## src/rtl/sar_search_if.sv

```systemverilog
`default_nettype none
// ============================================================================
//  Module      : sar_search_if
//  Description : Handshake/comparator bundle between the SAR search
//                controller and its environment.
//  Revision    : 1.0 - initial release
// ============================================================================
interface sar_search_if #(
    parameter int WIDTH = 4
);
    logic             start;
    logic             abort;
    logic             greater;
    logic             less;
    logic [WIDTH-1:0] trial;
    logic             busy;
    logic             done;
    logic             exact;
    logic [WIDTH-1:0] result;

    // Environment side: issues start/abort and returns the comparator verdict.
    modport master (
        output start, abort, greater, less,
        input  trial, busy, done, exact, result
    );

    // Controller side.
    modport slave (
        input  start, abort, greater, less,
        output trial, busy, done, exact, result
    );
endinterface
`default_nettype wire

```

## src/rtl/sar_search.sv

```systemverilog
`default_nettype none
// ============================================================================
//  Module      : sar_search
//  Description : Successive-approximation search controller; walks trial
//                codes MSB-first against an external comparator verdict.
//  Revision    : 1.0 - initial release
// ============================================================================
module sar_search #(
    parameter int WIDTH = 4
) (
    input  wire logic     clk,
    input  wire logic     rst_n,
    sar_search_if.slave   bus
);
    localparam int IW = (WIDTH > 2) ? $clog2(WIDTH) : 1;
    localparam logic [IW-1:0]    C_IDX_MSB   = IW'(WIDTH - 1);
    localparam logic [WIDTH-1:0] C_TRIAL_MSB = {1'b1, {(WIDTH-1){1'b0}}};
    localparam logic [WIDTH-1:0] C_ONE       = {{(WIDTH-1){1'b0}}, 1'b1};

    typedef enum logic [0:0] {
        S_IDLE = 1'b0,
        S_TEST = 1'b1
    } state_t;

    state_t           r_state;
    logic [WIDTH-1:0] r_trial;
    logic [IW-1:0]    r_idx;
    logic             r_busy;
    logic             r_done;
    logic             r_exact;
    logic [WIDTH-1:0] r_result;

    logic [WIDTH-1:0] w_bit;
    logic [WIDTH-1:0] w_kept;
    logic             w_equal;

    // Bit under test; a "greater" verdict (including greater&less) drops it.
    assign w_bit   = C_ONE << r_idx;
    assign w_kept  = bus.greater ? (r_trial & ~w_bit) : r_trial;
    assign w_equal = !bus.greater && !bus.less;

    always_ff @(posedge clk or negedge rst_n) begin
        if (!rst_n) begin
            r_state  <= S_IDLE;
            r_trial  <= '0;
            r_idx    <= C_IDX_MSB;
            r_busy   <= 1'b0;
            r_done   <= 1'b0;
            r_exact  <= 1'b0;
            r_result <= '0;
        end else begin
            r_done <= 1'b0;
            case (r_state)
                S_IDLE: begin
                    r_trial <= '0;
                    r_busy  <= 1'b0;
                    if (bus.start && !bus.abort) begin
                        r_trial <= C_TRIAL_MSB;
                        r_idx   <= C_IDX_MSB;
                        r_exact <= 1'b0;
                        r_busy  <= 1'b1;
                        r_state <= S_TEST;
                    end
                end
                S_TEST: begin
                    if (bus.abort) begin
                        r_trial <= '0;
                        r_busy  <= 1'b0;
                        r_state <= S_IDLE;
                    end else if (w_equal) begin
                        r_result <= r_trial;
                        r_exact  <= 1'b1;
                        r_done   <= 1'b1;
                        r_trial  <= '0;
                        r_busy   <= 1'b0;
                        r_state  <= S_IDLE;
                    end else if (r_idx == '0) begin
                        // Last bit resolved by inequality: converged, not exact.
                        r_result <= w_kept;
                        r_exact  <= 1'b0;
                        r_done   <= 1'b1;
                        r_trial  <= '0;
                        r_busy   <= 1'b0;
                        r_state  <= S_IDLE;
                    end else begin
                        r_trial <= w_kept | (w_bit >> 1);
                        r_idx   <= r_idx - IW'(1);
                    end
                end
                default: begin
                    r_state <= S_IDLE;
                    r_trial <= '0;
                    r_busy  <= 1'b0;
                end
            endcase
        end
    end

    assign bus.trial  = r_trial;
    assign bus.busy   = r_busy;
    assign bus.done   = r_done;
    assign bus.exact  = r_exact;
    assign bus.result = r_result;

endmodule
`default_nettype wire

```

## src/flat_wrapper.sv

```systemverilog
// flat-port wrapper written by rule: the top's interface ports become plain ports
module sar_search_flat 
#(
    parameter int WIDTH = 4
)
  (clk, rst_n, bus_start, bus_abort, bus_greater, bus_less, bus_trial, bus_busy, bus_done, bus_exact, bus_result);
  sar_search_if #(.WIDTH(WIDTH)) bus_i ();
  input  wire logic clk;
  input  wire logic rst_n;
  input wire logic [$bits(bus_i.start)-1:0] bus_start;
  input wire logic [$bits(bus_i.abort)-1:0] bus_abort;
  input wire logic [$bits(bus_i.greater)-1:0] bus_greater;
  input wire logic [$bits(bus_i.less)-1:0] bus_less;
  output wire logic [$bits(bus_i.trial)-1:0] bus_trial;
  output wire logic [$bits(bus_i.busy)-1:0] bus_busy;
  output wire logic [$bits(bus_i.done)-1:0] bus_done;
  output wire logic [$bits(bus_i.exact)-1:0] bus_exact;
  output wire logic [$bits(bus_i.result)-1:0] bus_result;
  assign bus_i.start = bus_start;
  assign bus_i.abort = bus_abort;
  assign bus_i.greater = bus_greater;
  assign bus_i.less = bus_less;
  assign bus_trial = bus_i.trial;
  assign bus_busy = bus_i.busy;
  assign bus_done = bus_i.done;
  assign bus_exact = bus_i.exact;
  assign bus_result = bus_i.result;
  sar_search #(.WIDTH(WIDTH)) u_core (.clk(clk), .rst_n(rst_n), .bus(bus_i));
endmodule
```

## config.mk

```make
export PLATFORM = asap7
export DESIGN_NAME = sar_search_flat
export DESIGN_NICKNAME = d
export VERILOG_FILES = /design/src/rtl/sar_search_if.sv /design/src/rtl/sar_search.sv /design/src/flat_wrapper.sv
export SDC_FILE = /design/constraint.sdc
export NUM_CORES = 1
export LEC_CHECK = 0
export BUFFER_PORTS_ARGS = -buffer_cell BUFx2_ASAP7_75t_R
export CAP_MARGIN = 5
export CORE_MARGIN = 0.5
export CORE_UTILIZATION = 30
export CORNER = WC
export CTS_CLUSTER_SIZE = 25
export DETAILED_ROUTE_END_ITERATION = 6
export GPL_ROUTABILITY_DRIVEN = 0
export GPL_TIMING_DRIVEN = 1
export PLACE_DENSITY = 0.48
export SYNTH_ARGS = -nofsm -noshare
export SYNTH_HDL_FRONTEND = slang
export SYNTH_SLANG_ARGS = --single-unit
```

## constraint.sdc

```tcl
# times in ps, capacitances in fF
create_clock -name clk -period 552 [get_ports clk]
set_input_delay 27.6 -clock clk [delete_from_list [all_inputs] [get_ports clk]]
set_output_delay 27.6 -clock clk [all_outputs]
set_load 5 [all_outputs]
```

# Word-level counts from Yosys, hierarchy flattened
# Index checks and enable logic that the tools add are counted.
# Widths: inputs -> output; s select.
# totals
word_cells	60
output_inout_bits	11
ff_bits	14
# classes
eq_ne	6
reduce_logical	10
bitwise	5
shifts	1
mux	30
add_sub_neg	1
# ops
operator	n
$mux 4	7
$mux 1	14
$mux 2	4
$pmux 4 s2	1
$ne 2x2->1 const B	3
$pmux 1 s2	3
$reduce_and 3->1	2
$and 4x4->4	1
$ne 4x4->1 const B	1
$not 4->4	1
$or 4x3->4	1
$pmux 2 s2	1
$reduce_and 4->1	1
$shl 1x2->4 const A	1
$logic_not 1->1	3
$ne 3x3->1 const B	1
$logic_and 1x1->1	2
$logic_not 2->1	1
$ne 2x1->1 const B	1
$not 1->1	2
$reduce_bool 2->1	1
$sub 2x1->2 const B	1

# Logic depth before layout (Yosys ltp)
# Gate-level depths: netlist of the first run.
# logic_depth
word_depth	9
ltp_mapped	5
ltp_nobuf	4

# Worst setup path before layout of the first run
# Ideal clock, no wire load.
# synth_path
path_kind	register to register
from	register u_core.r_idx[0]
to	register u_core.r_trial[1], in the netlist u_core.bus.trial[1]
path_stages_with_launch	5
arrival_ps	282.2
path_buffers	0
setup_time_ps	34.2
period_less_slack_ps	316.4
slack_ps	235.6
path_cell_list	DFFASRHQNx1 -> AND2x4 -> OR3x1 -> OR3x1 -> INVx1
# synth_via
elab_chain_cells	9
# synth_rtl
element	line_no	source
start: declaration	sar_search.sv:27	logic [IW-1:0] r_idx;
start signal: assignment	sar_search.sv:87	r_idx <= r_idx - IW'(1);
$shl 1x2->4	sar_search.sv:38	assign w_bit = C_ONE << r_idx;
$not 4->4	sar_search.sv:39	assign w_kept = bus.greater ? (r_trial & ~w_bit) : r_trial;
$and 4x4->4	sar_search.sv:39	
$mux 4	sar_search.sv:39	
$or 4x3->4	sar_search.sv:86	r_trial <= w_kept | (w_bit >> 1);
$mux 4 *	sar_search.sv:77	end else if (r_idx == '0) begin
$mux 4 *	sar_search.sv:70	end else if (w_equal) begin
$mux 4 *	sar_search.sv:66	if (bus.abort) begin
$pmux 4 s2 *	sar_search.sv:53	case (r_state)
end signal: assignment	sar_search.sv:86	
end: declaration	sar_search.sv:26	logic [WIDTH-1:0] r_trial;
# Every way passes the cells marked *; elsewhere a longest branch is shown, timed or not.
# A chain may end at the register's enable or synchronous reset.

# Worst setup path in the final report of the first run
# layout_path
from	register u_core.r_idx[1]
to	register u_core.r_result[3], in the netlist u_core.bus.result[3]
# layout_via
elab_chain_cells	6
# layout_rtl
element	line_no	source
$shl 1x2->4	sar_search.sv:38	
$not 4->4	sar_search.sv:39	
$and 4x4->4	sar_search.sv:39	
$mux 4	sar_search.sv:39	
$mux 4	sar_search.sv:77	
$mux 4	sar_search.sv:70	
end signal: assignment	sar_search.sv:71	r_result <= r_trial;
end signal: assignment	sar_search.sv:79	r_result <= w_kept;
end: declaration	sar_search.sv:31	logic [WIDTH-1:0] r_result;
# Several ways; a longest one is shown, not always the timed one. The select of a mux whose other input is x is not followed.

==> results.md, run 1 <==
- Number of buffers created by CTS: 3
- Setup tns final: 0 ps
- Fmax: about 2900 MHz
- Cell accounting for the most synthesized area: DFFASRHQNx1
- Post-CTS Setup Inserts: 0
- Sw frac: 35.8%
- Most common cell after layout, fill and taps aside: BUFx2
- Clock share of power: 26.8%
- Total gr overflow: 0
- Core Area: 32.5 µm²
- Status: finished, final reports clean
- Fin. Hold Viols: 0
- Worst Path Arrival: roughly 380 ps
- Register area share after synthesis: a little over half
- Post-detailed-route count of antenna-violating nets: 0
- Fin util: a little over two fifths
- Cts hold-fix bufs: 4
- Wire length on M2: 66 µm
- IO Count: 17
- Max-Cap Viols: 0
- Deepest clock path buffer count: 2
- Total power: around 0.000062 W
- Final Skew: approximately 6 ps
- Top layer in use: M5
- Slew @ Worst Pin: 118 ps
- XOR/XNOR Fraction of Synth Area: 0%
- Worst Hold Class: in -> async
- Routed wl M4: around 14 µm
- Synth area leaders: DFFASRHQNx1 (53%), INVx1 (7.4%), AO21x1 (6.1%)
- Worst-path clk slew: 41 ps
- Iter 0 DRT Violations: 1
- Sink Count: 14
- Vias after detailed routing: 717
- Final period utilization: roughly 63%
- Post-synthesis register bit count: 14
- # nets final: between 100 and 150
- Final setup fails: 0
- Port Buf Inserts: 16
- Vias in the first global route: 632
- Psw: 0.0000222 W
- Row count: 21
- Total die area: roughly 46 µm²
- First-pass GRT wire length: ~280 µm
- WP data required: about 600 ps
- WL final: approximately 170 µm
- Share of layout cells above drive strength 1: around a third
- Mean area per synthesized cell: around 0.14 µm²
- Worst hold slack: about 11 ps
- Cells after Synth: 72
- Rel. slew slack: a little over three fifths
- DR vias/cell: 4.81
- M3 WL: slightly above 80 µm
- Share of the synthesized area in the top cell type: between 50% and 60%
- Ant. Diodes: 0
- WS Path Type: reg -> reg
- Most frequent cells in the layout: BUFx2 (23), INVx1 (17), DFFASRHQNx1 (14), TIEHIx1 (14)
- H-Tree Depth: 1
- Synth warnings: 1
- Drt pass-1 iters: 2
- DP HPWL: about 130 µm
- Adder-cell share of the synthesized area: 0%
- RSZ-0062 raised after global routing: false
- Layout area overhead: 33.9%
- Die height: slightly below 7 µm
- Die X: between 6 and 7 µm
- Simple-gate area share of the yosys netlist: 19.2%
- Initial Util: a little under a third
- Total GRT Usage: 5.14%
- Cell variety after synth: 20
- CP Capture Type: register
- Leak pwr: 129 nW
- Wirelength per Cell: 1.14 µm
- Peak VDD IR: about 0.0025 V
- Post-synthesis compound-gate area fraction: roughly 18%
- Flop pwr share: ~40%
- DRC Markers: 0
- Clk Latency, worst-skew pair: 63 ps
- Root Driver: BUFx2
- CTS tree: built
- Critical Path Fanout Max: 9
- Internal power: a little under 0.00004 W
- Mapped Area: 10.1 µm²
- Minimum clock period: 346 ps
- Crit path launch type: register
- Pwr dens: ~4600 nW/µm²
- Final Max Tran Viols: 0
- Resized cells post-CTS: 0
- Largest net degree at the start of global routing: 13
- Largest family of logic cells by synthesized area: simple AND/OR/NAND/NOR gates
- Comb pwr share: between 30 and 40%
==> power groups by stage <==
stage	sequential, W	clock (W)	combinational [W]
global placement	0.0000253	0	0.0000204
CTS	0.0000249	0.0000170	0.0000208
finish	0.0000248	0.0000166	0.0000205
global route	0.0000251	0.0000177	0.0000216
floorplan	0.0000244	0	0.0000173
detailed placement	0.0000254	0	0.0000204
==> cell usage after synthesis <==
master       number
INVx1            17
DFFASRHQNx1      14
AO21x1            7
OR3x1             7
OA21x2            5
AND2x2            4
NOR2x1            3
AND3x1            2
OAI21x1           2
AND2x4            1
AO32x1            1
AOI211x1          1
AOI22x1           1
BUFx2             1
BUFx6f            1
INVx2             1
NAND2x2           1
NOR3x1            1
OR2x2             1
TIEHIx1           1
==> metal layers <==
| metal | track usage (%) | vias up |
|---|---|---|
| M1 | - | 281 |
| M2 | 11.6 | 381 |
| M3 | 10.1 | 41 |
| M4 | 1.91 | 14 |
| M5 | 1.70 | 0 |
| M6 | 0 | 0 |
| M7 | 0 | - |
==> state kept, by name, summed over array words and instances (netlist names) <==
signal / cells
u_core.bus.busy: 1
u_core.bus.done: 1
u_core.bus.exact: 1
u_core.bus.result: 4
u_core.bus.trial: 4
u_core.r_idx: 2
u_core.r_state: 1
==> path summary, 6_finish.rpt <==
kind,start,endpoint,slack [ps],cells past startpoint
worst max-delay path,u_core.r_idx[1],u_core.bus.result[3],206,4
worst min-delay path,rst_n,u_core.r_idx[1],11,4
worst max register to register,u_core.r_idx[1],u_core.bus.result[3],206,4
worst min register to register,u_core.bus.result[1],u_core.bus.result[1],81,1
max in group asynchronous,rst_n,u_core.r_state,452,5
min in group clk,bus_abort,u_core.bus.exact,14,3
==> critical path, stage by stage (launching register included) <==
cell and delay [ps]:
DFFASRHQNx1 143, AND2x4 55, OAI21x1 48, AND2x2 47, AO21x1 22
==> layout make-up <==
class	instances	area (µm²)
flip-flops and latches	14	5.31
repair buffers	20	1.46
well taps	42	1.22
inverters	18	0.802
fillers	190	18.9
clock buffers	4	0.394
tie cells	14	0.612
multi-input cells	37	3.73
==> cells by family after synthesis <==
logic type,Yosys count
AND/OR/NAND/NOR,20
buffers and inverters,20
AO/OA/AOI/OAI,17
flip-flops,14
other,1
==> per-stage QoR <==
| stage | cell area [µm²] | setup slack, ps | cells |
|---|---|---|---|
| 3_5_place_dp | 12.8 | 213 | 141 |
| 2_1_floorplan | 10.7 | 236 | 85 |
| 6_report | 13.5 | 206 | 149 |
| 5_1_grt | 13.5 | 198 | 149 |
| 4_1_cts | 13.5 | 209 | 149 |
| 3_3_place_gp | 12.8 | 213 | 141 |
No activity file was read; power rests on OpenSTA's default activity.
==> run 2: changes to the inputs <==
- PLACE_DENSITY: 0.48 -> 0.49
- clock period: 552 -> 280 ps (I/O delays scaled with it)
==> run 2 against run 1 <==
  * The run now ends with negative setup slack unresolved
  * Die area is the same
  * Combinational power is 150% higher
  * Sequential power up 88%
  * First-iteration DRC count decreased by 100%
  * Setup slack got worse by 230 ps
  * Via count rose by 9.2%
==> results.md, run 2 (same netlist as run 1, synthesis figures left out) <==
- Most frequent cells in the layout: BUFx2 (29), INVx1 (17), DFFASRHQNx1 (14), TIEHIx1 (14) (was BUFx2 (23), INVx1 (17), DFFASRHQNx1 (14), TIEHIx1 (14))
- Total gr overflow: 0 (unchanged)
- CP top delay family: simple AND/OR/NAND/NOR gates (was flip-flops)
- DR vias/cell: 4.86 (was 4.81)
- Worst hold slack: 5.57 ps (was 11.4 ps)
- Sw frac: 35.5% (was 35.8%)
- Worst Hold Class: in -> reg (was in -> async)
- First-pass GRT wire length: 306 µm (was 276 µm)
- Post-detailed-route count of antenna-violating nets: 0 (unchanged)
- Sink Count: 14 (unchanged)
- Crit path cell chain: OR2x2 -> OR3x1 -> NAND2x2 -> OA21x2 (was AND2x4 -> OAI21x1 -> AND2x2 -> AO21x1)
- Peak VDD IR: 0.00561 V (was 0.00251 V)
- Comb pwr share: 38.7% (was 33.1%)
- Row count: 21 (unchanged)
- Fin util: 45.4% (was 41.7%)
- Most common cell after layout, fill and taps aside: BUFx2 (unchanged)
- H-Tree Depth: 1 (unchanged)
- WL final: 186 µm (was 170 µm)
- DRC Markers: 0 (unchanged)
- Status: finished with violations (was finished, final reports clean)
- Core Area: 32.5 µm² (unchanged)
- Sequential cell area: 5.31 µm² (unchanged)
- Setup WS post-layout: -24.4 ps (was 206 ps)
- Flop pwr share: 35.7% (was 40.1%)
- Fin. Hold Viols: 0 (unchanged)
- Max-Cap Viols: 0 (unchanged)
- Filler cells: 190 (unchanged)
- Drt pass-1 iters: 1 (was 2)
- Port Buf Inserts: 16 (unchanged)
- Final setup fails: 13 (was 0)
- DP HPWL: 145 µm (was 130 µm)
- Failing checks: negative setup slack
- Leak pwr: 159 nW (was 129 nW)
- Slew @ Worst Pin: 103 ps (was 118 ps)
- WS Path Type: reg -> reg (unchanged)
- # nets final: 126 (was 114)
- Clock share of power: 25.5% (was 26.8%)
- Crit path buffers/inverters: 0 (unchanged)
- CP max-delay cell: DFFASRHQNx1 (unchanged)
- Pwr dens: 8820 nW/µm² (was 4580 nW/µm²)
- Worst-path clk slew: 40 ps (was 41 ps)
- Deepest clock path buffer count: 2 (unchanged)
- Total GRT Usage: 5.73% (was 5.14%)
- Worst Path Arrival: 341 ps (was 380 ps)
- Die X: 6.80 µm (unchanged)
- Number of buffers created by CTS: 3 (unchanged)
- Wirelength per Cell: 1.16 µm (was 1.14 µm)
- Psw: 0.0000461 W (was 0.0000222 W)
- Final period utilization: 109% (was 62.7%)
- Rel. slew slack: 67.8% (was 63.0%)
- Minimum clock period: 304 ps (was 346 ps)
- Crit path launch type: register (unchanged)
- Vias in the first global route: 734 (was 632)
- Largest net degree at the start of global routing: 15 (was 13)
- Critical Path Fanout Max: 4 (was 9)
- Internal power: 0.0000838 W (was 0.0000397 W)
- Iter 0 DRT Violations: 0 (was 1)
- Clk Latency, worst-skew pair: 62 ps (was 63 ps)
- Share of layout cells above drive strength 1: 42.0% (was 34.6%)
- RSZ-0062 raised after global routing: true (was false)
- Total die area: 46.3 µm² (unchanged)
- Ant. Diodes: 0 (unchanged)
- Initial Util: 31.1% (unchanged)
- CP Capture Type: register (unchanged)
- Final Max Tran Viols: 0 (unchanged)
- Fmax: 3290 MHz (was 2890 MHz)
- WP data required: 317 ps (was 586 ps)
- Root Driver: BUFx2 (unchanged)
- Critical path's largest stage delay: 116 ps (was 143 ps)
- IO Count: 17 (unchanged)
- Final Skew: 4.64 ps (was 6.18 ps)
- CTS tree: built (unchanged)
- Multi-input logic area: 3.86 µm² (was 3.73 µm²)
- Vias after detailed routing: 783 (was 717)
- Die height: 6.80 µm (unchanged)
- Layout area overhead: 45.9% (was 33.9%)
-- run 2: changes by cell type in the layout (fill, tap and decap cells not counted) --
| cell | previous run | this run |
|---|---|---|
| NOR3x1 | 1 | 0 |
| NOR3x2 | 0 | 1 |
| BUFx6f | 0 | 2 |
| BUFx3 | 0 | 4 |
| BUFx2 | 23 | 29 |
-- run 2: power by group through the flow --
stage / Combinational, W / Clock, W / Sequential, W
2_1_floorplan: 0.0000343 / 0 / 0.0000480
3_3_place_gp: 0.0000463 / 0 / 0.0000477
3_5_place_dp: 0.0000464 / 0 / 0.0000479
4_1_cts: 0.0000506 / 0.0000341 / 0.0000466
5_1_grt: 0.0000529 / 0.0000354 / 0.0000469
6_report: 0.0000504 / 0.0000332 / 0.0000465
-- run 2: repair_timing --
| action | CTS | global route |
|---|---|---|
| hold buffers | 4 | 1 |
| setup buffers | 4 | 0 |
| resized for setup | 6 | 0 |
| setup endpoints to repair | 13 | 13 |
| pin swaps | 11 | 5 |
| hold endpoints to repair | 15 | 2 |
-- run 2: area by class of cell --
type	count	share of cell area [%]
tie cells	14	4.15
multi-input cells	37	26.2
inverters	18	5.44
repair buffers	32	17.2
clock buffers	4	2.67
well taps	42	8.31
flip-flops and latches	14	36.0
-- run 2: stage by stage --
stage / cell area, µm² / setup slack, ps / cells / total power, W / TNS, ps
floorplan: 10.7 / -30.7 / 85 / 0.0000823 / -152
global placement: 13.5 / -22.9 / 149 / 0.0000940 / -169
detailed placement: 13.5 / -25.0 / 149 / 0.0000943 / -214
CTS: 14.7 / -23.4 / 160 / 0.000131 / -139
global route: 14.7 / -31.9 / 161 / 0.000135 / -244
finish: 14.7 / -24.4 / 161 / 0.000130 / -144
-- run 2: worst register-to-register path: stages (launching register included) --
cell	delay [ps]
DFFASRHQNx1	116
OR2x2	48
OR3x1	55
NAND2x2	26
OA21x2	34
-- run 2: routing by layer --
metal	GRT usage, %	wire length [µm]	up-vias	part of all wire (%)
M2	11.4	67	429	36
M5	2.60	7	0	3.8
M4	1.34	13	13	7.0
M1	-	-	305	-
M3	12.6	98	36	53
M6	0	0	0	0
M7	0	0	-	0
-- run 2: worst paths after layout --
check,start,endpoint,slack (ps),cells after the start
worst max-delay path,u_core.r_state,u_core.r_idx[0],-24,4
max in group asynchronous,rst_n,u_core.r_idx[1],198,4
worst min-delay path,bus_greater,u_core.bus.result[0],6,3
worst min register to register,u_core.bus.result[1],u_core.bus.result[1],81,1
worst max register to register,u_core.r_state,u_core.r_idx[0],-24,4
min in group asynchronous,rst_n,u_core.bus.result[3],20,4
==> run 3: changes to the inputs <==
- HOLD_SLACK_MARGIN: unset -> 12.0
- RECOVER_POWER: unset -> 25
==> run 3 against run 2 <==
  * The run still ends with negative setup slack unresolved
  * Via count is 0.13% higher
  * Critical path depth stayed put
  * Non-clock buffer count increased by 1
  * Fmax down 0.21%
  * Cell count is 0.62% higher
  * Design area up 0.49%
  * Sequential share of layout area down 0.18 points
  * Combinational power about the same
  * First-iteration DRC count did not move
  * Sequential cell count did not move
  * Count of clock-buffer cells in the layout unchanged
  * Worst hold slack improved by 12 ps
  * Critical path type unchanged
  * Largest cell class unchanged
  * Highest routed layer unchanged
==> results.md, run 3 (same netlist as run 1, synthesis figures left out) <==
- Worst Path Arrival: 341 ps (about the same)
- CP top delay family: simple AND/OR/NAND/NOR gates (unchanged)
- Row count: 21 (unchanged)
- Filler cells: 192 (was 190)
- Total gr overflow: 0 (unchanged)
- Crit path launch type: register (unchanged)
- Most frequent cells in the layout: BUFx2 (30), INVx1 (17), DFFASRHQNx1 (14), TIEHIx1 (14) (was BUFx2 (29), INVx1 (17), DFFASRHQNx1 (14), TIEHIx1 (14))
- Setup WS post-layout: -25.0 ps (was -24.4 ps)
- HP Start: bus_less (was bus_greater)
- Final Skew: 4.51 ps (was 4.64 ps)
- Wirelength per Cell: 1.15 µm (was 1.16 µm)
- Number of buffers created by CTS: 3 (unchanged)
- Worst reg2reg path depth: 4 (unchanged)
- Share of layout cells above drive strength 1: 42.5% (was 42.0%)
- CTS tree: built (unchanged)
- Iter 0 DRT Violations: 0 (unchanged)
- Final period utilization: 109% (about the same)
- RR Startpoint: u_core.r_state (unchanged)
- DRC Markers: 0 (unchanged)
- Initial Util: 31.1% (unchanged)
- IO Count: 17 (unchanged)
- Post-detailed-route count of antenna-violating nets: 0 (unchanged)
- WP data required: 316 ps (was 317 ps)
- Crit path buffers/inverters: 0 (unchanged)
- Critical path's largest stage delay: 116 ps (about the same)
- Vias in the first global route: 743 (was 734)
- Port Buf Inserts: 16 (unchanged)
- Sink Count: 14 (unchanged)
- M3 WL: 98 µm (unchanged)
- CP Capture Type: register (unchanged)
- First-pass GRT wire length: 308 µm (was 306 µm)
- Critical Path Fanout Max: 4 (unchanged)
- Rel. slew slack: 67.9% (was 67.8%)
- Largest net degree at the start of global routing: 15 (unchanged)
- Flop2flop setup slack: -25 ps (was -24 ps)
- DP HPWL: 145 µm (unchanged)
- WL final: 186 µm (unchanged)
- Reg2reg end: u_core.r_idx[0] (unchanged)
- Max-Cap Viols: 0 (unchanged)
- # nets final: 127 (was 126)
- Pwr dens: 8780 nW/µm² (was 8820 nW/µm²)
- Routed wl M4: 13 µm (unchanged)
- Ant. Diodes: 0 (unchanged)
- Slew @ Worst Pin: 103 ps (about the same)
- Total GRT Usage: 5.77% (was 5.73%)
- Fin. Hold Viols: 0 (unchanged)
- RSZ-0062 raised after global routing: true (unchanged)
- Peak VDD IR: 0.00558 V (was 0.00561 V)
- DR vias/cell: 4.84 (was 4.86)
- Status: finished with violations (unchanged)
- Multi-input logic area: 3.86 µm² (unchanged)
- Vias after detailed routing: 784 (was 783)
- H-Tree Depth: 1 (unchanged)
- Fin util: 45.6% (was 45.4%)
- Root Driver: BUFx2 (unchanged)
- Minimum clock period: 305 ps (was 304 ps)
- Fmax: 3280 MHz (was 3290 MHz)
- Leak pwr: 160 nW (was 159 nW)
- Wire length on M2: 67 µm (unchanged)
- Core Area: 32.5 µm² (unchanged)
- Crit path cell chain: OR2x2 -> OR3x1 -> NAND2x2 -> OA21x2 (unchanged)
- Hold EP: u_core.bus.exact (was u_core.bus.result[0])
- Layout area overhead: 46.6% (was 45.9%)
- Sequential cell area: 5.31 µm² (unchanged)
- Drt pass-1 iters: 1 (unchanged)
- Deepest clock path buffer count: 2 (unchanged)
- Final setup fails: 13 (unchanged)
- Failing checks: negative setup slack (unchanged)
- Total power: 0.000130 W (about the same)
- Most common cell after layout, fill and taps aside: BUFx2 (unchanged)
- Final Max Tran Viols: 0 (unchanged)
- WS Path Type: reg -> reg (unchanged)
- Worst Hold Depth: 3 (unchanged)
- Clk Latency, worst-skew pair: 62 ps (about the same)
- Worst-path clk slew: 40 ps (about the same)
- Worst Hold Class: in -> reg (unchanged)
- Die X: 6.80 µm (unchanged)
- CP max-delay cell: DFFASRHQNx1 (unchanged)
- Total die area: 46.3 µm² (unchanged)
- Die height: 6.80 µm (unchanged)
[run 3: cell types whose count changed in the layout (fill, tap and decap cells not counted), sizes merged]
cell / before / now
BUF: 36 / 37
[run 3: cell type report]
cell class              count  area share [%]
multi-input cells          37            26.1
repair buffers             33            17.6
clock buffers               4            2.66
flip-flops and latches     14            35.8
tie cells                  14            4.13
inverters                  18            5.41
well taps                  42            8.27
[run 3: worst reg2reg max path: cells and delay by family, from the launching register on]
family | cells | stage delay [ps]
compound gates | 1 | 34
simple gates | 3 | 129
flops | 1 | 116
[run 3: per-stage QoR]
| stage | setup TNS, ps | area [µm²] | cells | setup slack (ps) | hold slack [ps] |
|---|---|---|---|---|---|
| finish | -145 | 14.8 | 162 | -25.0 | 17.5 |
| global route | -244 | 14.8 | 162 | -31.9 | 14.7 |
| CTS | -139 | 14.8 | 162 | -23.4 | 15.2 |
| detailed placement | -214 | 13.5 | 149 | -25.0 | 33.0 |
| global placement | -169 | 13.5 | 149 | -22.9 | 32.9 |
| floorplan | -152 | 10.7 | 85 | -30.7 | -28.8 |
[run 3: worst max path at each step]
stage / start / end / depth (start not counted)
6_report: u_core.r_state / u_core.r_idx[0] / 4
5_1_grt: u_core.r_state / u_core.r_idx[0] / 4
4_1_cts: u_core.r_state / u_core.bus.trial[1] / 4
3_5_place_dp: u_core.r_idx[0] / u_core.bus.result[2] / 4
3_3_place_gp: u_core.r_idx[0] / u_core.bus.result[2] / 4
2_1_floorplan: u_core.r_idx[0] / u_core.bus.exact / 4
[run 3: per-layer routing]
metal | share of wire, % | vias up | GRT usage [%]
M5 | 3.2 | 0 | 2.40
M7 | 0 | - | 0
M2 | 36 | 428 | 11.6
M3 | 53 | 36 | 12.7
M6 | 0 | 0 | 0
M4 | 7.0 | 13 | 1.34
M1 | - | 307 | -
[run 3: repair_timing]
item,4_1_cts,5_1_grt
endpoints found under the setup margin,13,13
gates resized for setup,6,0
hold endpoints to repair,19,0
setup buffers,4,0
pin swaps,11,5
hold buffers,6,0
[run 3: where the power goes]
group	internal, W	switching, W
clock	0.0000179	0.0000150
sequential	0.0000430	0.00000344
combinational	0.0000230	0.0000275
total	0.0000839	0.0000459
